This design was run with modified .lib files in place of the original ASAP7 PDK's. Gate delays, capacitances and power were changed (see the excerpt below), so these are not the results of the original ASAP7. The PDK's .lef, .gds and wire RC files are unchanged.

### config.mk
export PLATFORM = asap7
export DESIGN_NAME = drm_activator_stream_endpoint
export DESIGN_NICKNAME = d
export VERILOG_FILES = /design/src/rtl/drm_activator_stream_endpoint.sv
export SDC_FILE = /design/constraint.sdc
export NUM_CORES = 1
export LEC_CHECK = 0
export BC_NLDM_LIB_FILES = /design/modified/asap7sc7p5t_AO_RVT_FF_nldm_211120.lib /design/modified/asap7sc7p5t_INVBUF_RVT_FF_nldm_220122.lib /design/modified/asap7sc7p5t_OA_RVT_FF_nldm_211120.lib /design/modified/asap7sc7p5t_SIMPLE_RVT_FF_nldm_211120.lib /design/modified/asap7sc7p5t_SEQ_RVT_FF_nldm_220123.lib
export BUFFER_PORTS_ARGS = -buffer_cell BUFx2_ASAP7_75t_R
export CORE_MARGIN = 0.75
export CORE_UTILIZATION = 50
export CORNER = BC
export CTS_CLUSTER_DIAMETER = 15
export DETAILED_ROUTE_END_ITERATION = 7
export GPL_TIMING_DRIVEN = 0
export HOLD_SLACK_MARGIN = 8.0
export PLACE_DENSITY = 0.71
export SYNTH_ARGS = -nofsm -noshare
export SYNTH_HDL_FRONTEND = slang
export SYNTH_SLANG_ARGS = --single-unit
### constraint.sdc
# times in ps, capacitances in fF
create_clock -name drm_aclk -period 190 [get_ports drm_aclk]
set_input_delay 19 -clock drm_aclk [delete_from_list [all_inputs] [get_ports drm_aclk]]
set_output_delay 19 -clock drm_aclk [all_outputs]
set_load 0.5 [all_outputs]
### src/rtl/drm_activator_stream_endpoint.sv
// DRM bus endpoint over AXI4-Stream: decodes controller beats, runs a bit-serial
// four-register slave and returns one registered response beat per accepted beat.
module drm_activator_stream_endpoint #(
    parameter int unsigned DATA_W       = 32,
    parameter int unsigned METER_THRESH = 1
) (
    input  logic              drm_aclk,
    input  logic              drm_arstn,
    input  logic              drm_to_uip_tvalid,
    input  logic [31:0]       drm_to_uip_tdata,
    output logic              drm_to_uip_tready,
    output logic              uip_to_drm_tvalid,
    output logic [31:0]       uip_to_drm_tdata,
    input  logic              uip_to_drm_tready,
    input  logic              metering_event,
    output logic              activated,
    output logic [DATA_W-1:0] activation_code
);

    localparam int unsigned       CNT_W    = $clog2(DATA_W);
    localparam logic [CNT_W-1:0]  LAST_BIT = CNT_W'(DATA_W - 1);
    localparam logic [DATA_W-1:0] THRESH   = DATA_W'(METER_THRESH);

    localparam logic [1:0] ADR_STATUS  = 2'd0;
    localparam logic [1:0] ADR_CTRL    = 2'd1;
    localparam logic [1:0] ADR_METER   = 2'd2;
    localparam logic [1:0] ADR_SCRATCH = 2'd3;

    typedef enum logic [2:0] {
        ST_IDLE,
        ST_DATA,
        ST_ACK,
        ST_WAIT,
        ST_SKIP
    } state_e;

    state_e             state_q, state_d;
    logic               we_q, we_d;
    logic [1:0]         adr_q, adr_d;
    logic [DATA_W-1:0]  shift_q, shift_d;
    logic [CNT_W-1:0]   bitcnt_q, bitcnt_d;

    logic [DATA_W-1:0]  ctrl_q, ctrl_d;
    logic [DATA_W-1:0]  meter_q, meter_d;
    logic [DATA_W-1:0]  scratch_q, scratch_d;

    logic               rsp_valid_q;
    logic [31:0]        rsp_data_q;

    logic               beat;
    logic               in_dat, in_we, in_cyc, in_cs;
    logic [1:0]         in_adr;
    logic               intr, sta;
    logic               resp_dat, resp_ack, commit, meter_clear;
    logic [DATA_W-1:0]  rd_data;
    logic               unused_tdata;

    assign in_dat = drm_to_uip_tdata[0];
    assign in_we  = drm_to_uip_tdata[1];
    assign in_adr = drm_to_uip_tdata[3:2];
    assign in_cyc = drm_to_uip_tdata[4];
    assign in_cs  = drm_to_uip_tdata[5];
    assign unused_tdata = ^drm_to_uip_tdata[31:6];

    // Ready is forced low in reset so no beat can be taken while state is cleared.
    assign drm_to_uip_tready = drm_arstn & (~rsp_valid_q | uip_to_drm_tready);
    assign beat              = drm_to_uip_tvalid & drm_to_uip_tready;

    assign intr = (meter_q >= THRESH);
    assign sta  = ctrl_q[0];

    always_comb begin
        rd_data = '0;
        case (in_adr)
            ADR_STATUS:  rd_data = {{(DATA_W-2){1'b0}}, intr, sta};
            ADR_CTRL:    rd_data = ctrl_q;
            ADR_METER:   rd_data = meter_q;
            ADR_SCRATCH: rd_data = scratch_q;
            default:     rd_data = '0;
        endcase
    end

    // NOTE: every signal driven here gets a default first so no path infers a latch.
    always_comb begin
        state_d  = state_q;
        we_d     = we_q;
        adr_d    = adr_q;
        shift_d  = shift_q;
        bitcnt_d = bitcnt_q;
        resp_dat = 1'b0;
        resp_ack = 1'b0;
        commit   = 1'b0;
        if (beat) begin
            case (state_q)
                ST_IDLE: begin
                    if (in_cyc && in_cs) begin
                        we_d     = in_we;
                        adr_d    = in_adr;
                        bitcnt_d = '0;
                        if (!in_we) shift_d = rd_data;
                        state_d  = ST_DATA;
                    end else if (in_cyc) begin
                        state_d = ST_SKIP;
                    end
                end
                ST_DATA: begin
                    if (!in_cyc) begin
                        state_d = ST_IDLE;
                    end else begin
                        // One register shifts writes in and reads out, MSB first.
                        resp_dat = ~we_q & shift_q[DATA_W-1];
                        shift_d  = {shift_q[DATA_W-2:0], in_dat};
                        if (bitcnt_q == LAST_BIT) state_d = ST_ACK;
                        else                      bitcnt_d = bitcnt_q + 1'b1;
                    end
                end
                ST_ACK: begin
                    if (!in_cyc) begin
                        state_d = ST_IDLE;
                    end else begin
                        resp_ack = 1'b1;
                        commit   = we_q;
                        state_d  = ST_WAIT;
                    end
                end
                ST_WAIT, ST_SKIP: begin
                    if (!in_cyc) state_d = ST_IDLE;
                end
                default: state_d = ST_IDLE;
            endcase
        end
    end

    // A status write clears the meter only through bit 1; a meter write always clears it.
    assign meter_clear = commit &&
                         ((adr_q == ADR_METER) || ((adr_q == ADR_STATUS) && shift_q[1]));

    always_comb begin
        ctrl_d    = ctrl_q;
        scratch_d = scratch_q;
        meter_d   = meter_q;
        if (commit && adr_q == ADR_CTRL)    ctrl_d    = shift_q;
        if (commit && adr_q == ADR_SCRATCH) scratch_d = shift_q;
        if (meter_clear) begin
            meter_d = metering_event ? DATA_W'(1) : '0;
        end else if (metering_event && meter_q != '1) begin
            meter_d = meter_q + 1'b1;
        end
    end

    // NOTE: sequential state uses non-blocking assignments so all registers update together.
    always_ff @(posedge drm_aclk or negedge drm_arstn) begin
        if (!drm_arstn) begin
            state_q     <= ST_IDLE;
            we_q        <= 1'b0;
            adr_q       <= '0;
            shift_q     <= '0;
            bitcnt_q    <= '0;
            ctrl_q      <= '0;
            meter_q     <= '0;
            scratch_q   <= '0;
            rsp_valid_q <= 1'b0;
            rsp_data_q  <= '0;
        end else begin
            state_q   <= state_d;
            we_q      <= we_d;
            adr_q     <= adr_d;
            shift_q   <= shift_d;
            bitcnt_q  <= bitcnt_d;
            ctrl_q    <= ctrl_d;
            meter_q   <= meter_d;
            scratch_q <= scratch_d;
            if (beat) begin
                rsp_valid_q <= 1'b1;
                rsp_data_q  <= {28'd0, resp_ack, intr, sta, resp_dat};
            end else if (uip_to_drm_tready) begin
                rsp_valid_q <= 1'b0;
            end
        end
    end

    assign uip_to_drm_tvalid = rsp_valid_q;
    assign uip_to_drm_tdata  = rsp_data_q;
    assign activated         = ctrl_q[0];
    assign activation_code   = ctrl_q;

endmodule

### asap7_excerpts/config.mk
# Some lines of asap7/config.mk
# The design's config.mk overrides what is set with ?=.
export DONT_USE_CELLS          = *x1p*_ASAP7* *xp*_ASAP7*
export DONT_USE_CELLS          += SDF* ICG*
export IO_PLACER_H             ?= M4
export IO_PLACER_V             ?= M5
export PLACE_DENSITY ?= 0.60
export MIN_ROUTING_LAYER       ?= M2
export MIN_CLK_ROUTING_LAYER   ?= M4
export MAX_ROUTING_LAYER       ?= M7
### asap7_excerpts/tech.lef
# Some lines of asap7/lef/asap7_tech_1x_201209.lef
LAYER M1
  TYPE ROUTING ;
  DIRECTION VERTICAL ;
  PITCH 0.036 ;
  WIDTH 0.018 ;
END M1
LAYER M2
  TYPE ROUTING ;
  DIRECTION HORIZONTAL ;
  WIDTH 0.018 ;
  PITCH 0.045 0.036 ;
END M2
LAYER M3
  TYPE ROUTING ;
  DIRECTION VERTICAL ;
  PITCH 0.036 ;
  WIDTH 0.018 ;
END M3
LAYER M4
  TYPE ROUTING ;
  DIRECTION HORIZONTAL ;
  PITCH 0.048 ;
  WIDTH 0.024 ;
END M4
LAYER M5
  TYPE ROUTING ;
  DIRECTION VERTICAL ;
  PITCH 0.048 ;
  WIDTH 0.024 ;
END M5
LAYER M6
  TYPE ROUTING ;
  DIRECTION HORIZONTAL ;
  PITCH 0.064 ;
  WIDTH 0.032 ;
END M6
LAYER M7
  TYPE ROUTING ;
  DIRECTION VERTICAL ;
  PITCH 0.064 ;
  WIDTH 0.032 ;
  TYPE ROUTING ;
  DIRECTION VERTICAL ;
END M7
# Some lines of asap7/lef/asap7sc7p5t_28_R_1x_220121a.lef
SITE asap7sc7p5t
  CLASS CORE ;
  SIZE 0.054 BY 0.270 ;
END asap7sc7p5t
### asap7_excerpts/setRC.tcl
# Some lines of asap7/setRC.tcl
# Resistance in kohm and capacitance in fF, per um of wire. Final timing uses extracted values instead.
set_layer_rc -layer M2 -resistance 4.62311E-02 -capacitance 1.84542E-01
set_layer_rc -layer M3 -resistance 3.63251E-02 -capacitance 1.53955E-01
set_layer_rc -layer M4 -resistance 2.03083E-02 -capacitance 1.89434E-01
set_layer_rc -layer M5 -resistance 1.93005E-02 -capacitance 1.71593E-01
set_layer_rc -layer M6 -resistance 1.18619E-02 -capacitance 1.76146E-01
set_layer_rc -layer M7 -resistance 1.25311E-02 -capacitance 1.47030E-01
set_wire_rc -signal -resistance 3.23151E-02 -capacitance 1.73323E-01
set_wire_rc -clock -resistance 5.13971E-02 -capacitance 1.44549E-01
### asap7_excerpts/modified/cells.lib
/* modified .lib (not the original values) */
/* Excerpt of the modified library that the flow read. Cells: for some kinds of gate, the type with
   the most total area after synthesis (run 1). It also covers part of the worst setup path after
   layout (run 1). Delay tables are given for some arcs of that path, cut to the rows and columns
   near its slews and loads. Of an arc's conditions, only those that set its delay on the path are
   kept. Further tables are examples, with their first few index points only. All files have the
   units and conditions of the first. Everything else is left out. */
/* /design/modified/asap7sc7p5t_AO_RVT_FF_nldm_211120.lib (modified) */
library (asap7sc7p5t_AO_RVT_FF_nldm_211120) {
  delay_model : table_lookup;
  capacitive_load_unit (1,ff);
  leakage_power_unit : "1pW";
  time_unit : "1ps";
  voltage_unit : "1V";
  nom_voltage : 0.77;
  lu_table_template (delay_template_7x7_x1) {
    variable_1 : input_net_transition;
    variable_2 : total_output_net_capacitance;
  }
  cell (AO21x1_ASAP7_75t_R) {
    area : 0.08748;
    leakage_power () {
      value : 51.6695;
    }
    pin (Y) {
      direction : output;
      function : "(A1 * A2) + (B)";
      max_capacitance : 46.08;
      timing () {
        related_pin : "A1";
        timing_sense : positive_unate;
        timing_type : combinational;
        cell_rise (delay_template_7x7_x1) {
          index_1 ("5, 10");
          index_2 ("0.72, 1.44");
          values ( \
            "6.52192, 7.72507", \
            "6.9863, 8.19142" \
          );
        }
      }
    }
    pin (A1) {
      direction : input;
      capacitance : 0.669609;
    }
    pin (A2) {
      direction : input;
      capacitance : 0.684907;
    }
    pin (B) {
      direction : input;
      capacitance : 0.68522;
    }
  }
}
/* /design/modified/asap7sc7p5t_INVBUF_RVT_FF_nldm_220122.lib (modified) */
library (asap7sc7p5t_INVBUF_RVT_FF_nldm_211120) {
  lu_table_template (delay_template_7x7_x1) {
    variable_1 : input_net_transition;
    variable_2 : total_output_net_capacitance;
  }
  cell (BUFx24_ASAP7_75t_R) {
    area : 0.4374;
    pin (Y) {
      direction : output;
      function : "A";
      max_capacitance : 1474.56;
      timing () {
        related_pin : "A";
        timing_sense : positive_unate;
        timing_type : combinational;
        cell_rise (delay_template_7x7_x1) {
          index_1 ("5, 10, 20, 40");
          index_2 ("46.08, 92.16, 184.32");
          values ( \
            "19.5391, 25.8323, 37.7979", \
            "20.8124, 27.0975, 39.0675", \
            "23.1964, 29.4826, 41.4535", \
            "27.2157, 33.5363, 45.5139" \
          );
        }
      }
    }
    pin (A) {
      direction : input;
      capacitance : 3.65029;
    }
  }
  cell (BUFx2_ASAP7_75t_R) {
    area : 0.0729;
    leakage_power () {
      value : 44.3591;
    }
    pin (Y) {
      direction : output;
      function : "A";
      max_capacitance : 92.16;
      timing () {
        related_pin : "A";
        timing_sense : positive_unate;
        timing_type : combinational;
        cell_rise (delay_template_7x7_x1) {
          index_1 ("5, 10");
          index_2 ("1.44, 2.88, 5.76, 11.52");
          values ( \
            "10.3947, 12.2681, 15.59, 21.8756", \
            "11.6438, 13.5123, 16.8363, 23.1207" \
          );
        }
      }
    }
    pin (A) {
      direction : input;
      capacitance : 0.807859;
    }
  }
  cell (BUFx5_ASAP7_75t_R) {
    area : 0.11664;
    pin (Y) {
      direction : output;
      function : "A";
      max_capacitance : 184.32;
      timing () {
        related_pin : "A";
        timing_sense : positive_unate;
        timing_type : combinational;
        cell_fall (delay_template_7x7_x1) {
          index_1 ("10, 20");
          index_2 ("11.52, 23.04");
          values ( \
            "18.8374, 23.6876", \
            "21.5876, 26.428" \
          );
        }
      }
    }
    pin (A) {
      direction : input;
      capacitance : 0.97104;
    }
  }
  cell (INVx1_ASAP7_75t_R) {
    area : 0.04374;
    leakage_power () {
      value : 13.6988;
    }
    pin (Y) {
      direction : output;
      function : "!A";
      max_capacitance : 46.08;
      timing () {
        related_pin : "A";
        timing_sense : negative_unate;
        timing_type : combinational;
        cell_rise (delay_template_7x7_x1) {
          index_1 ("5, 10, 20");
          index_2 ("0.72, 1.44");
          values ( \
            "3.86104, 5.32916", \
            "4.9598, 6.57931", \
            "6.51475, 8.66595" \
          );
        }
      }
    }
    pin (A) {
      direction : input;
      capacitance : 0.834134;
    }
  }
}
/* /design/modified/asap7sc7p5t_OA_RVT_FF_nldm_211120.lib (modified) */
library (asap7sc7p5t_OA_RVT_FF_nldm_211120) {
  lu_table_template (delay_template_7x7_x1) {
    variable_1 : input_net_transition;
    variable_2 : total_output_net_capacitance;
  }
  power_lut_template (power_template_7x7_x1) {
    variable_1 : input_transition_time;
    variable_2 : total_output_net_capacitance;
  }
  cell (OA21x2_ASAP7_75t_R) {
    area : 0.10206;
    leakage_power () {
      value : 72.2197;
    }
    pin (Y) {
      direction : output;
      function : "(A1 * B) + (A2 * B)";
      max_capacitance : 92.16;
      timing () {
        related_pin : "B";
        timing_sense : positive_unate;
        timing_type : combinational;
        when : "(A1 * !A2)";
        cell_rise (delay_template_7x7_x1) {
          index_1 ("10, 20, 40, 80, 160");
          index_2 ("1.44, 2.88, 5.76");
          values ( \
            "9.2549, 10.6315, 12.9962", \
            "10.2231, 11.5977, 13.9643", \
            "11.725, 13.1356, 15.5374", \
            "13.8867, 15.3256, 17.7624", \
            "16.7671, 18.2982, 20.8005" \
          );
        }
      }
      internal_power () {
        related_pin : "B";
        when : "(!A1 * A2)";
        rise_power (power_template_7x7_x1) {
          index_1 ("5, 10, 20");
          index_2 ("1.44, 2.88");
          values ( \
            "0.170247, 0.178126", \
            "0.165621, 0.172977", \
            "0.161892, 0.167155" \
          );
        }
      }
    }
    pin (A1) {
      direction : input;
      capacitance : 0.791497;
    }
    pin (A2) {
      direction : input;
      capacitance : 0.830067;
    }
    pin (B) {
      direction : input;
      capacitance : 0.814491;
    }
  }
}
/* /design/modified/asap7sc7p5t_SIMPLE_RVT_FF_nldm_211120.lib (modified) */
library (asap7sc7p5t_SIMPLE_RVT_FF_nldm_250407) {
  lu_table_template (delay_template_7x7) {
    variable_1 : input_net_transition;
    variable_2 : total_output_net_capacitance;
  }
  power_lut_template (power_template_7x7) {
    variable_1 : input_transition_time;
    variable_2 : total_output_net_capacitance;
  }
  cell (AND3x1_ASAP7_75t_R) {
    area : 0.08748;
    cell_leakage_power : 35.4653;
    leakage_power () {
      value : 35.4653;
    }
    pin (Y) {
      direction : output;
      function : "(A * B * C)";
      max_capacitance : 46.08;
      timing () {
        related_pin : "A";
        timing_sense : positive_unate;
        timing_type : combinational;
        cell_rise (delay_template_7x7) {
          index_1 ("5, 10, 20");
          index_2 ("0.72, 1.44, 2.88");
          values ( \
            "10.4224, 12.1163, 15.0087", \
            "11.2533, 12.9377, 15.8257", \
            "12.9003, 14.5936, 17.4907" \
          );
        }
      }
    }
    pin (A) {
      direction : input;
      capacitance : 0.97345;
    }
    pin (B) {
      direction : input;
      capacitance : 0.912546;
    }
    pin (C) {
      direction : input;
      capacitance : 0.961671;
    }
  }
  cell (NAND2x1_ASAP7_75t_R) {
    area : 0.08748;
    cell_leakage_power : 56.2276;
    leakage_power () {
      value : 56.2276;
    }
    pin (Y) {
      direction : output;
      function : "(!A) + (!B)";
      max_capacitance : 46.08;
      timing () {
        related_pin : "B";
        timing_sense : negative_unate;
        timing_type : combinational;
        cell_rise (delay_template_7x7) {
          index_1 ("20, 40, 80, 160");
          index_2 ("0.72, 1.44");
          values ( \
            "8.53927, 10.914", \
            "11.3302, 14.4415", \
            "15.5122, 19.6088", \
            "21.9748, 27.2455" \
          );
        }
      }
      internal_power () {
        related_pin : "B";
        rise_power (power_template_7x7) {
          index_1 ("5, 10");
          index_2 ("0.72, 1.44, 2.88");
          values ( \
            "0.209784, 0.229361, 0.247274", \
            "0.191335, 0.208321, 0.228077" \
          );
        }
      }
    }
    pin (A) {
      direction : input;
      capacitance : 1.3703;
    }
    pin (B) {
      direction : input;
      capacitance : 1.3723;
    }
  }
  cell (NAND2x2_ASAP7_75t_R) {
    area : 0.1458;
    pin (Y) {
      direction : output;
      function : "(!A) + (!B)";
      max_capacitance : 92.16;
      timing () {
        related_pin : "B";
        timing_sense : negative_unate;
        timing_type : combinational;
        cell_fall (delay_template_7x7) {
          index_1 ("5, 10");
          index_2 ("5.76, 11.52");
          values ( \
            "8.26234, 13.2552", \
            "9.54014, 14.5451" \
          );
        }
      }
    }
    pin (A) {
      direction : input;
      capacitance : 2.66584;
    }
    pin (B) {
      direction : input;
      capacitance : 2.82164;
    }
  }
  cell (NOR2x1_ASAP7_75t_R) {
    area : 0.08748;
    cell_leakage_power : 33.0285;
    leakage_power () {
      value : 33.0285;
    }
    pin (Y) {
      direction : output;
      function : "(!A * !B)";
      max_capacitance : 46.08;
      timing () {
        related_pin : "A";
        timing_sense : negative_unate;
        timing_type : combinational;
        cell_rise (delay_template_7x7) {
          index_1 ("5, 10");
          index_2 ("0.72, 1.44");
          values ( \
            "5.62883, 7.19599", \
            "6.63989, 8.25707" \
          );
        }
      }
    }
    pin (A) {
      direction : input;
      capacitance : 1.23107;
    }
    pin (B) {
      direction : input;
      capacitance : 1.24773;
    }
  }
  cell (OR3x1_ASAP7_75t_R) {
    area : 0.08748;
    cell_leakage_power : 51.6928;
    leakage_power () {
      value : 51.6928;
    }
    pin (Y) {
      direction : output;
      function : "(A) + (B) + (C)";
      max_capacitance : 46.08;
    }
    pin (A) {
      direction : input;
      capacitance : 0.960932;
    }
    pin (B) {
      direction : input;
      capacitance : 0.901385;
    }
    pin (C) {
      direction : input;
      capacitance : 0.950014;
    }
  }
  cell (OR5x1_ASAP7_75t_R) {
    area : 0.11664;
    pin (Y) {
      direction : output;
      function : "(A) + (B) + (C) + (D) + (E)";
      max_capacitance : 46.08;
      timing () {
        related_pin : "D";
        timing_sense : positive_unate;
        timing_type : combinational;
        cell_fall (delay_template_7x7) {
          index_1 ("5, 10, 20");
          index_2 ("0.72, 1.44");
          values ( \
            "25.4326, 28.036", \
            "26.198, 28.8028", \
            "27.5537, 30.1585" \
          );
        }
      }
    }
    pin (A) {
      direction : input;
      capacitance : 0.83399;
    }
    pin (B) {
      direction : input;
      capacitance : 0.768043;
    }
    pin (C) {
      direction : input;
      capacitance : 0.765097;
    }
    pin (D) {
      direction : input;
      capacitance : 0.765694;
    }
    pin (E) {
      direction : input;
      capacitance : 0.825624;
    }
  }
  cell (TIEHIx1_ASAP7_75t_R) {
    area : 0.04374;
    cell_leakage_power : 0.518908;
    leakage_power () {
      value : 0.518908;
    }
    pin (H) {
      direction : output;
      function : "1";
    }
  }
  cell (XNOR2x2_ASAP7_75t_R) {
    area : 0.16038;
    cell_leakage_power : 74.0952;
    leakage_power () {
      value : 74.0952;
    }
    pin (Y) {
      direction : output;
      function : "(A * B) + (!A * !B)";
      max_capacitance : 92.16;
      timing () {
        related_pin : "A";
        timing_sense : non_unate;
        timing_type : combinational;
        cell_rise (delay_template_7x7) {
          index_1 ("5, 10");
          index_2 ("1.44, 2.88, 5.76");
          values ( \
            "16.3809, 18.1721, 21.3881", \
            "17.2937, 19.0892, 22.3019" \
          );
        }
      }
    }
    pin (A) {
      direction : input;
      capacitance : 1.40691;
    }
    pin (B) {
      direction : input;
      capacitance : 1.31864;
    }
  }
}
/* /design/modified/asap7sc7p5t_SEQ_RVT_FF_nldm_220123.lib (modified) */
library (asap7sc7p5t_SEQ_RVT_FF_nldm_220123) {
  lu_table_template (delay_template_7x7) {
    variable_1 : input_net_transition;
    variable_2 : total_output_net_capacitance;
  }
  power_lut_template (passive_power_template_7x1) {
    variable_1 : input_transition_time;
  }
  cell (DFFASRHQNx1_ASAP7_75t_R) {
    area : 0.37908;
    leakage_power () {
      value : 129.656;
    }
    pin (QN) {
      direction : output;
      function : "IQN";
      max_capacitance : 46.08;
      timing () {
        related_pin : "CLK";
        timing_sense : non_unate;
        timing_type : rising_edge;
        cell_rise (delay_template_7x7) {
          index_1 ("5, 10");
          index_2 ("0.72, 1.44");
          values ( \
            "22.9052, 25.095", \
            "23.8446, 26.0406" \
          );
        }
      }
    }
    pin (CLK) {
      direction : input;
      capacitance : 0.608814;
      internal_power () {
        when : "(!D * !RESETN * !SETN * !QN)";
        rise_power (passive_power_template_7x1) {
          index_1 ("5, 10");
          values ( \
            "0.311085, 0.306584" \
          );
        }
      }
    }
    pin (D) {
      direction : input;
      capacitance : 0.754349;
    }
    pin (RESETN) {
      direction : input;
      capacitance : 0.97152;
    }
    pin (SETN) {
      direction : input;
      capacitance : 1.409;
    }
    ff (IQN,IQNN) {
      clear : "!SETN";
      clocked_on : "CLK";
      next_state : "!D";
      preset : "!RESETN";
    }
  }
}
The following results are with the modified .lib, not the original.
; ---- Cells and area after synthesis (run 1), for the excerpt's cell types
[synth_cells_by_type]
columns = lib_cell, n, area_um2
row1 = DFFASRHQNx1, 144, 54.588
row2 = OA21x2, 130, 13.268
row3 = NAND2x1, 109, 9.535
row4 = AO21x1, 59, 5.161
row5 = INVx1, 117, 5.118
row6 = BUFx2, 70, 5.103
row7 = OR3x1, 44, 3.849
row8 = AND3x1, 20, 1.750
row9 = NOR2x1, 20, 1.750
row10 = OR5x1, 8, 0.933
row11 = XNOR2x2, 2, 0.321
row12 = TIEHIx1, 1, 0.044
row13 = types not in the excerpt (27), 145, 18.210
row14 = total, 869, 119.629

; ---- Cell delays on the worst setup path of the routed design (run 1)
; Loads are pin plus wire capacitance. Wire resistance can move a delay away from a plain table lookup.
[layout_path_start]
path_kind = input -> register
input_arrival_ps = 19.0
[layout_arcs]
columns = lib_cell, pins, edge_in_out, wire_delay_in_ps, input_slew_ps, fanout, output_load_fF, cell_delay_ps
row1 = BUFx2, A -> Y, rise -> rise, 0.1, 0.2, 1, 1.00, 8.6
row2 = BUFx2, A -> Y, rise -> rise, 0.1, 5.1, 1, 0.84, 9.6
row3 = BUFx2, A -> Y, rise -> rise, 0.1, 4.7, 1, 1.11, 9.9
row4 = BUFx3, A -> Y, rise -> rise, 0.1, 5.3, 2, 1.77, 9.8
row5 = BUFx2, A -> Y, rise -> rise, 0.1, 5.6, 1, 3.90, 13.4
row6 = BUFx24, A -> Y, rise -> rise, 0.5, 12.5, 46, 53.30, 17.2
row7 = OA21x2, B -> Y, rise -> rise, 16.0, 54.0, 2, 3.86, 14.6
row8 = NAND2x2, B -> Y, rise -> fall, 0.4, 9.3, 5, 6.47, 9.5
row9 = OR5x1, D -> Y, fall -> fall, 1.2, 16.2, 1, 1.05, 28.2
row10 = BUFx5, A -> Y, fall -> fall, 0.1, 10.7, 10, 15.93, 19.0
row11 = BUFx6f, A -> Y, fall -> fall, 5.5, 25.0, 10, 18.17, 15.6
row12 = NAND2x1, B -> Y, fall -> rise, 12.3, 41.0, 1, 0.93, 12.3
row13 = OA21x2, B -> Y, rise -> rise, 0.1, 13.6, 1, 0.86, 9.0
[layout_path_end]
arrival_ps = 232.3
required_ps = 233.7
setup_slack_ps = 1.4

The following results are with the modified .lib, not the original.
==> results of run 1 <==
==> kinds of logic (layout without fill, tap and decap cells) <==
kind of cell	Yosys count	in the layout	synth area share
other cells	2	172	0.0007313
simple gates	266	266	0.2093
buf+inv	199	318	0.09714
xor+xnor	3	3	0.004022
flops	144	144	0.4563
compound gates	255	255	0.2325
==> synth_stat cells <==
cell | number | share of area
AOI211x1 | 7 | 0.010
OA31x2 | 2 | 0.0037
AND4x2 | 1 | 0.00098
AND3x2 | 3 | 0.0026
AO32x1 | 1 | 0.00098
TIEHIx1 | 1 | 0.00037
XNOR2x2 | 2 | 0.0027
NAND2x1 | 109 | 0.080
AND5x1 | 11 | 0.011
NOR2x1 | 20 | 0.015
OR4x2 | 2 | 0.0020
AO221x1 | 30 | 0.037
OAI21x1 | 5 | 0.0049
BUFx3 | 8 | 0.0059
BUFx6f | 3 | 0.0037
INVx1 | 117 | 0.043
OA211x2 | 13 | 0.013
AO21x1 | 59 | 0.043
OR4x1 | 9 | 0.0077
OAI22x1 | 1 | 0.0012
OR2x4 | 1 | 0.00098
AOI21x1 | 5 | 0.0049
OR3x2 | 1 | 0.00085
OR2x2 | 6 | 0.0044
DFFASRHQNx1 | 144 | 0.46
AOI221x1 | 2 | 0.0034
TIELOx1 | 1 | 0.00037
OR5x1 | 8 | 0.0078
OR3x4 | 1 | 0.0011
AND3x1 | 20 | 0.015
XOR2x2 | 1 | 0.0013
NOR3x1 | 6 | 0.0080
OA21x2 | 130 | 0.11
BUFx12f | 1 | 0.0022
NAND3x1 | 4 | 0.0054
AND2x2 | 11 | 0.0080
OR3x1 | 44 | 0.032
BUFx2 | 70 | 0.043
AND4x1 | 9 | 0.0077
==> layout make-up <==
class / count / share of cell area
Sequential cell: 144 / 0.3813
Clock inverter: 8 / 0.004888
Inverter: 117 / 0.03574
Tie cell: 172 / 0.05255
Tap cell: 114 / 0.02322
Clock buffer: 24 / 0.03310
Timing Repair Buffer: 87 / 0.04969
Buffer: 82 / 0.04623
Multi-Input combinational cell: 524 / 0.3733
==> sequential cells by signal, indices dropped and copies added (netlist names) <==
| signal | count |
|---|---|
| scratch_q | 32 |
| uip_to_drm_tvalid | 1 |
| uip_to_drm_tdata | 4 |
| state_q | 3 |
| meter_q | 32 |
| bitcnt_q | 5 |
| shift_q | 32 |
| activation_code | 32 |
| we_q | 1 |
| adr_q | 2 |
==> metrics by stage <==
step | cells | hold slack [ps]
finish | 1272 | 10.04
global route | 1272 | 9.311
CTS | 1269 | 8.811
detailed placement | 1202 | 23.64
global placement | 1200 | 23.43
floorplan | 1039 | 8.520
==> power groups by stage <==
stage                     logic (W)  clock network [W]  registers, W
final                       0.00148            0.00135       0.00152
after global routing        0.00154            0.00139       0.00153
after CTS                   0.00147            0.00135       0.00152
after detailed placement    0.00143                  0       0.00154
after global placement      0.00141                  0       0.00154
after floorplan             0.00119                  0       0.00151
==> worst register-to-register path: stages (launching register included) <==
cell	delay [ps]
DFFASRHQNx1	33
OR5x1	32
BUFx6f	14
OR3x2	31
OA31x2	22
BUFx12f	17
NAND2x1	14
AND3x2	14
==> placed cells by master, fill, tap and decap left out, types with 13 or more instances in the layout <==
cell type / n
BUFx10: 16
AO221x1: 30
TIEHIx1: 144
BUFx2: 150
DFFASRHQNx1: 144
OR3x1: 44
OA211x2: 13
NAND2x1: 108
NOR2x1: 20
AND3x1: 20
AO21x1: 59
TIELOx1: 28
INVx1: 117
OA21x2: 130
==> per-layer routing <==
metal | global-route usage | share of wire | up-vias
M6 | 0 | 0 | 0
M3 | 0.2413 | 0.51 | 573
M7 | 0 | 0 | -
M4 | 0.02677 | 0.10 | 83
M1 | - | - | 3319
M2 | 0.2737 | 0.37 | 5059
M5 | 0.02133 | 0.020 | 0
==> path summary, 6_finish.rpt <==
kind	endpoint	depth (start not counted)
worst max-delay path	activation_code[14]	13
worst min-delay path	uip_to_drm_tvalid	6
worst max register to register	meter_q[16]	7
worst min register to register	shift_q[1]	1
max in group asynchronous	shift_q[28]	7
min in group asynchronous	shift_q[16]	6
==> timing repair <==
item	4_1_cts	5_1_grt
setup endpoints to repair	0	40
hold endpoints to repair	102	1
setup buffers	0	2
gates resized for setup	0	8
hold buffers	35	1
==> impl_results.md, run 1 <==
* Status: finished clean
* CTS tree: done
* Max incr delay on CP at around 28 ps
* FMAX at between 5000 and 6000 MHz
* H-tree depth at 4
* Post-synthesis sequential area ratio at 0.4563
* Die X at 16.97 microns
* Crit-path max FO at 46
* CP max stage cell: OR5x1
* Max-slew headroom at 0.6228
* Placed cell areas at 134.7 sq um
* Cell area power density at between 30000 and 40000 mW/mm^2
* Worst setup path start: drm_arstn
* Rows at between 50 and 60
* Largest net degree at the start of global routing at 65
* CP endpoint kind: flop
* Vias per Instance at 7.102
* Overall Power at around 0.0043 W
* Final Util at 0.6024
* Most common cell on crit path: BUFx2
* Post-Syn Area at 119.6 sq um
* Combinational power share at 0.341
* Gr usage total at 0.1151
* Port Buf Inserts at 47
* Crit path DAT at 232 ps
* Crit-path cells: BUFx2 > BUFx2 > BUFx2 > BUFx3 > BUFx2 > BUFx24 > OA21x2 > NAND2x2 > OR5x1 > BUFx5 > BUFx6f > NAND2x1 > OA21x2
* M3 Wirelength at 1376 microns
* Syn Inst Count at 869
* Hold path start: drm_to_uip_tvalid
* Unique masters post-synth at 39
* Worst-path clk slew at 12 ps
* Switching part of the total at 0.3867
* Critical path's top delay family: buffers and inverters
* Multi-input gate area at 53.45 sq um
* DRT antenna net count at 0
* Gr ovfl total at 0
* Final wirelength at 2694 microns
* Worst-Skew Late Latency at roughly 58 ps
* CP Class: in -> reg
* Setup crit start kind: input port
* CTS buffer count at 17
* Final clock skew at 4.573 ps
* Synth warn at 1
* Worst flop-to-flop path startpoint: meter_q[2]
* Peak VDD IR at between 10000 and 15000 uV
* Initial Utilization at 0.5033
* Internal Pwr Total at between 0.002 and 0.003 W
* Vias at 9034
* Share of post-route cells with drive strength above 1 at 0.3247
* Worst min path class: in -> reg
* Sinks on Clock Net at 144
* # Max-Cap Violations at 0
* Final max-slew violation count at 0
* Clock root cell: BUFx4
* DRT iter0 DRCs at around 260
* Setup WS pre-CTS at -46.57 ps
* Worst Tran Pin Value at between 100 and 150 ps
* Die Ht at 16.97 microns
* Core area at 237.7 sq um
* Fillers at 1309
* RSZ-0062 raised after global routing: yes
* Final worst slack at between 1 and 1.5 ps
* Clock power frac at 0.310
* Sequential Area at between 50 and 60 sq um
* I/O pins at 104
* First-pass GRT wire length at 4134 microns
* Synthesized flop and latch total at between 100 and 150
* DR WL/cell at 2.118 microns
* Leak at 50.24 nW
* Fin. Hold Viols at 0
* Die area at roughly 290 sq um
* Sequential Power Share at 0.349
* Setup_tns at 0 ps
* Drt pass-1 iters at 6
* Post-DP HPWL at between 1500 and 2000 microns
* Critical path required time at 234 ps
* R2r setup slk at ~3.3 ps
* Net Sw Power at 0.001681 W
* Nets@finish at 1182
* Setup violations, final at 0
* Wl on M2 at 986 microns
* Final instance area at 143.2 sq um
* Clock tree buffer depth at 2
* Final GP Congestion at roughly 0.61
* Crit path buffers/inverters at 8
* Vias in the first global route at ~8000
* Final Cycle Share at 0.9926
* Min cycle time layout at 188.6 ps
* DRC at 0
* Synth Area per Inst at 0.1377 sq um
* Diode count at 0
* Area Overhead vs Synth at 19.68%
* Routed wl M4 at 277 microns
No activity file was read; power rests on OpenSTA's default activity.
==> run 2: changes to the inputs <==
--- a/config.mk
+++ b/config.mk
@@ -8,13 +8,12 @@
 export BC_NLDM_LIB_FILES = /design/modified/asap7sc7p5t_AO_RVT_FF_nldm_211120.lib /design/modified/asap7sc7p5t_INVBUF_RVT_FF_nldm_220122.lib /design/modified/asap7sc7p5t_OA_RVT_FF_nldm_211120.lib /design/modified/asap7sc7p5t_SIMPLE_RVT_FF_nldm_211120.lib /design/modified/asap7sc7p5t_SEQ_RVT_FF_nldm_220123.lib
 export BUFFER_PORTS_ARGS = -buffer_cell BUFx2_ASAP7_75t_R
 export CORE_MARGIN = 0.75
-export CORE_UTILIZATION = 50
+export CORE_UTILIZATION = 35
 export CORNER = BC
 export CTS_CLUSTER_DIAMETER = 15
 export DETAILED_ROUTE_END_ITERATION = 7
 export GPL_TIMING_DRIVEN = 0
 export HOLD_SLACK_MARGIN = 8.0
-export PLACE_DENSITY = 0.71
 export SYNTH_ARGS = -nofsm -noshare
 export SYNTH_HDL_FRONTEND = slang
 export SYNTH_SLANG_ARGS = --single-unit
The following results are with the modified .lib, not the original.
==> impl_results.md, run 2 (same netlist as run 1, synthesis figures left out) <==
* Crit path DAT at 236 ps (+4 ps)
* Critical path required time at 235 ps (about the same)
* Leak at 50.72 nW (+0.96%)
* Core area at 339.1 sq um (+43%)
* Wl on M2 at 1114 microns (+13%)
* Fillers at 1775 (+36%)
* Nets@finish at 1186 (+0.34%)
* Final Cycle Share at 1.004 (+0.01123)
* Clock tree buffer depth at 2 (unchanged)
* Fin. Hold Viols at 0 (unchanged)
* Final wirelength at 2867 microns (+6.4%)
* Worst setup path start: drm_arstn
* Drt pass-1 iters at 5 (-1)
* Reg2reg path depth at 6 (-1)
* R2r setup slk at 3 ps (about the same)
* Cell total after placement at 1224 (+1.8%)
* Placed cell areas at 135.3 sq um (+0.48%)
* Most frequent cells in the layout: BUFx2, DFFASRHQNx1, TIEHIx1, OA21x2, INVx1
* Non-Filler Instances at 1298 (+2.0%)
* Diode count at 0 (unchanged)
* Crit-path max FO at 50 (+8.7%)
* Worst-path clk slew at 11 ps (-2 ps)
* DRC at 0 (unchanged)
* Gr usage total at 0.08720 (-0.02795)
* Peak VDD IR at 8210 uV (-18%)
* Final GP Congestion at 0.5697 (-6.0%)
* Overall Power at 0.004415 W (+1.6%)
* Worst flop-to-flop path startpoint: meter_q[19]
* Worst-Skew Late Latency at 59 ps (about the same)
* RSZ-0062 raised after global routing: yes
* Die area at 399.5 sq um (+39%)
* Final clock skew at 5.050 ps (+0.4769 ps)
* Port Buf Inserts at 47 (unchanged)
* Setup crit start kind: input port
* DRT antenna net count at 0 (unchanged)
* Switching part of the total at 0.3754 (-0.01124)
* H-tree depth at 4 (unchanged)
* Vias per Instance at 7.071 (-0.44%)
* CTS buffer count at 17 (unchanged)
* DR WL/cell at 2.209 microns (+4.3%)
* Net Sw Power at 0.001658 W (-1.4%)
* Die X at 19.99 microns (+18%)
* Cell area power density at 30520 mW/mm^2 (+0.54%)
* First-pass GRT wire length at 4427 microns (+7.1%)
* Clock power frac at 0.319 (+0.009)
* Max-slew headroom at 0.5262 (-0.09661)
* Die Ht at 19.99 microns (+18%)
* Sequential Area at 54.59 sq um (unchanged)
* Clock root cell: BUFx4
* Setup_tns at -0.7348 ps (-0.7348 ps)
* Combinational power share at 0.337 (-0.004)
* Failing checks: negative setup slack
* Sinks on Clock Net at 144 (unchanged)
* Post-DP HPWL at 2093 microns (+5.4%)
* Largest net degree at the start of global routing at 51 (-22%)
* Internal Pwr Total at 0.002758 W (+3.4%)
* CP Class: in -> reg
* Share of post-route cells with drive strength above 1 at 0.3270 (+0.002325)
* FMAX at 5243 MHz (-1.1%)
* Final worst slack at -0.7348 ps (-2.134 ps)
* Setup crit end: meter_q[0]
* Uppermost routed layer: M5
* Final max-slew violation count at 0 (unchanged)
* DRT iter0 DRCs at 277 (+8.6%)
* Setup WS pre-CTS at -85.00 ps (-38.43 ps)
* M3 Wirelength at 1452 microns (+5.5%)
* I/O pins at 104 (unchanged)
* Reg2reg end: meter_q[28]
* Area Overhead vs Synth at 20.93%
* Final instance area at 144.7 sq um (+1.0%)
* Min cycle time layout at 190.7 ps (+2.134 ps)
* Vias in the first global route at 8268 (+3.0%)
* Commonest non-fill, non-tap cell in the layout: BUFx2
* Initial Utilization at 0.3528 (-0.1505)
* Gr ovfl total at 0 (unchanged)
* Status: finished with violations
* # Max-Cap Violations at 0 (unchanged)
* Worst min path class: in -> async
* Vias at 9178 (+1.6%)
* CP endpoint kind: flop
* Rows at 68 (+19%)
* Worst Tran Pin Value at 151.6 ps (+30.92 ps)
* Sequential Power Share at 0.344 (-0.005)
* Multi-input gate area at 53.39 sq um (-0.11%)
* Setup violations, final at 1 (+1)
* Routed wl M4 at 226 microns (-18%)
* CTS tree: done
==> run 2: critical path, cell delays in order <==
cell and delay, ps:
BUFx6f 9, BUFx24 14, BUFx2 15, BUFx24 18, OA211x2 29, BUFx2 21
AND5x1 19, AND2x2 21, OR3x4 30, NAND2x1 7
==> run 2: how the worst min path moves through the flow <==
stage,startpoint,end,cells after the start
6_report,drm_arstn,activation_code[4],4
3_5_place_dp,shift_q[1],shift_q[1],1
5_1_grt,drm_to_uip_tdata[3],shift_q[1],6
3_3_place_gp,shift_q[1],shift_q[1],1
2_1_floorplan,drm_arstn,activation_code[0],0
4_1_cts,drm_arstn,scratch_q[8],4
==> run 2: final cells by class <==
class / count / share of cell area
inverters: 117 / 0.03538
well taps: 136 / 0.02741
clock buffers: 28 / 0.03729
flip-flops and latches: 144 / 0.3773
repair buffers: 91 / 0.05372
clock inverters: 4 / 0.002117
tie cells: 172 / 0.05201
plain buffers: 82 / 0.04566
multi-input cells: 524 / 0.3691
==> run 2: power by group through the flow <==
stage          clock (W)  sequential (W)  combinational [W]
6_report         0.00141         0.00152            0.00149
5_1_grt          0.00145         0.00153            0.00155
4_1_cts          0.00142         0.00152            0.00148
3_5_place_dp           0         0.00154            0.00144
3_3_place_gp           0         0.00154            0.00142
2_1_floorplan          0         0.00151            0.00119
==> run 2: routing by layer <==
layer,track usage,vias to the layer above
M3,0.1803,542
M2,0.2033,5213
M5,0.02202,0
M4,0.01843,96
M6,0,0
M1,-,3327
M7,0,-
==> run 2: what timing repair did <==
| action | CTS | global route |
|---|---|---|
| resized for setup | 6 | 3 |
| setup buffers | 1 | 1 |
| hold buffers | 38 | 1 |
| gates cloned | 1 | 0 |
| endpoints found under the setup margin | 118 | 108 |
| hold endpoints to repair | 157 | 1 |
| pin swaps | 1 | 1 |
==> run 2: metrics by stage <==
| step | util | hold slack (ps) |
|---|---|---|
| global route | 0.4266 | 9.440 |
| finish | 0.4266 | 11.04 |
| detailed placement | 0.3992 | 23.65 |
| global placement | 0.3965 | 23.42 |
| CTS | 0.4259 | 9.025 |
| floorplan | - | 8.520 |
==> run 3: changes to the inputs <==
--- a/config.mk
+++ b/config.mk
@@ -10,10 +10,12 @@
 export CORE_MARGIN = 0.75
 export CORE_UTILIZATION = 35
 export CORNER = BC
+export CTS_BUF_LIST = BUFx8_ASAP7_75t_R
 export CTS_CLUSTER_DIAMETER = 15
 export DETAILED_ROUTE_END_ITERATION = 7
 export GPL_TIMING_DRIVEN = 0
 export HOLD_SLACK_MARGIN = 8.0
+export SKIP_LAST_GASP = 1
 export SYNTH_ARGS = -nofsm -noshare
 export SYNTH_HDL_FRONTEND = slang
 export SYNTH_SLANG_ARGS = --single-unit
The following results are with the modified .lib, not the original.
==> impl_results.md, run 3 (same netlist as run 1, synthesis figures left out) <==
* Cell area power density at 28300 mW/mm^2 (-7.3%)
* Nets@finish at 1167 (-1.6%)
* Drt pass-1 iters at 4 (-1)
* CP endpoint kind: flop
* Area Overhead vs Synth at 19.06%
* Reg2reg end: meter_q[28]
* Post-DP HPWL at 2093 microns (unchanged)
* Core area at 339.1 sq um (unchanged)
* M3 Wirelength at 1414 microns (-2.6%)
* Leak at 49.88 nW (-1.7%)
* Crit path buffers/inverters at 2 (-3)
* RSZ-0062 raised after global routing: yes
* Final GP Congestion at 0.5697 (unchanged)
* CP Class: reg -> reg
* Status: finished clean
* Worst-Skew Late Latency at 44 ps (-15 ps)
* Crit path DAT at 221 ps (-15 ps)
* Max-slew headroom at 0.5717 (+0.04558)
* R2r setup slk at 2 ps (about the same)
* # Max-Cap Violations at 0 (unchanged)
* Share of post-route cells with drive strength above 1 at 0.3158 (-0.01119)
* Die area at 399.5 sq um (unchanged)
* First-pass GRT wire length at 4378 microns (-1.1%)
* DRT iter0 DRCs at 221 (-20%)
* Gr ovfl total at 0 (unchanged)
* Worst Tran Pin Value at 137.0 ps (-14.58 ps)
* Rows at 68 (unchanged)
* Most frequent cells in the layout: DFFASRHQNx1, TIEHIx1, BUFx2, OA21x2, INVx1
* Setup crit end: meter_q[28]
* CP max stage cell: DFFASRHQNx1
* Vias in the first global route at 8123 (-1.8%)
* Final clock skew at 4.341 ps (-0.7091 ps)
* Final Cycle Share at 0.9876 (-0.01622)
* Peak VDD IR at 8894 uV (+8.3%)
* CTS buffer count at 17 (unchanged)
* DR WL/cell at 2.206 microns (-0.11%)
* Worst min path class: in -> async
* DRT antenna net count at 0 (unchanged)
* Vias at 9060 (-1.3%)
* Worst flop-to-flop path startpoint: meter_q[2]
* CTS tree: done
* Max incr delay on CP at 33 ps (+3 ps)
* I/O pins at 104 (unchanged)
* Cell depth of the worst setup path at 7 (-3)
* Largest net degree at the start of global routing at 60 (+18%)
* Final max-slew violation count at 0 (unchanged)
* Gr usage total at 0.08635 (-0.0008404)
* Fillers at 1771 (-0.23%)
* H-tree depth at 4 (unchanged)
* Diode count at 0 (unchanged)
* Vias per Instance at 7.084 (+0.18%)
* Worst setup path start: meter_q[2]
* Crit-path max FO at 10 (-80%)
* Setup violations, final at 0 (-1)
* Reg2reg path depth at 7 (+1)
* Worst-path clk slew at 12 ps (about the same)
* Die X at 19.99 microns (unchanged)
* Port Buf Inserts at 47 (unchanged)
* Die Ht at 19.99 microns (unchanged)
* Fin Hold WS at 6.904 ps (-4.138 ps)
* Clock root cell: BUFx8
* Setup crit start kind: flop
* Overall Power at 0.004031 W (-8.7%)
* Uppermost routed layer: M5
* Final wirelength at 2822 microns (-1.6%)
* Critical path's top delay family: simple AND/OR/NAND/NOR gates
* DRC at 0 (unchanged)
* FMAX at 5329 MHz (+1.6%)
* Crit-path cells: OR5x1 > BUFx6f > OR3x2 > OA31x2 > BUFx12f > NAND3x1 > AND3x2
* Fin. Hold Viols at 0 (unchanged)
* Critical path required time at 223 ps (-12 ps)
* Sinks on Clock Net at 144 (unchanged)
* Min cycle time layout at 187.7 ps (-3.081 ps)
* Wl on M2 at 1107 microns (-0.63%)
* Initial Utilization at 0.3528 (unchanged)
* Clock tree buffer depth at 2 (unchanged)
* Routed wl M4 at 231 microns (+2.2%)
run 3: layer usage:
layer  vias to the layer above  global-route usage
M1                        3289                   -
M2                        5145              0.2020
M3                         537              0.1780
M4                          89             0.01910
M5                           0             0.02091
M6                           0                   0
M7                           -                   0
run 3: worst min path at each step:
stage | endpoint | slack, ps | depth (start not counted) | startpoint
2_1_floorplan | activation_code[0] | 9 | 0 | drm_arstn
3_3_place_gp | shift_q[1] | 23 | 1 | shift_q[1]
3_5_place_dp | shift_q[1] | 24 | 1 | shift_q[1]
4_1_cts | scratch_q[31] | 9 | 3 | drm_arstn
5_1_grt | uip_to_drm_tvalid | 10 | 5 | uip_to_drm_tready
6_report | activation_code[4] | 7 | 2 | drm_arstn
run 3: metrics by stage:
| step | setup WS (ps) | setup TNS [ps] | cell area [sq um] | cells | util |
|---|---|---|---|---|---|
| floorplan | 19.33 | 0 | 127.1 | 1039 | - |
| global placement | -199.3 | -27693 | 134.5 | 1222 | 0.3965 |
| detailed placement | -85.00 | -9265 | 135.3 | 1224 | 0.3992 |
| CTS | 5.494 | 0 | 142.0 | 1275 | 0.4187 |
| global route | -0.04646 | -0.04646 | 142.4 | 1279 | 0.4201 |
| finish | 2.347 | 0 | 142.4 | 1279 | 0.4201 |
run 3: where the power goes:
| part | internal, W | switching (W) | total, W |
|---|---|---|---|
| Combinational | 0.000589 | 0.000882 | 0.00147 |
| Clock | 0.000512 | 0.000529 | 0.00104 |
| Sequential | 0.00130 | 0.000215 | 0.00152 |
run 3: timing repair:
item | CTS | global route
resized for setup | 20 | 4
hold endpoints to repair | 99 | 0
setup endpoints to repair | 130 | 29
hold buffers | 18 | 0
cloned | 1 | 0
setup buffers | 0 | 4
run 3: layout make-up:
cell class | instances | area, sq um | area share
flip-flops and latches | 144 | 54.59 | 0.3833
well taps | 136 | 3.966 | 0.02784
tie cells | 172 | 7.523 | 0.05282
clock inverters | 13 | 0.8748 | 0.006142
multi-input cells | 524 | 53.68 | 0.3769
inverters | 117 | 5.132 | 0.03603
repair buffers | 72 | 6.415 | 0.04504
plain buffers | 82 | 6.926 | 0.04862
clock buffers | 19 | 3.324 | 0.02334
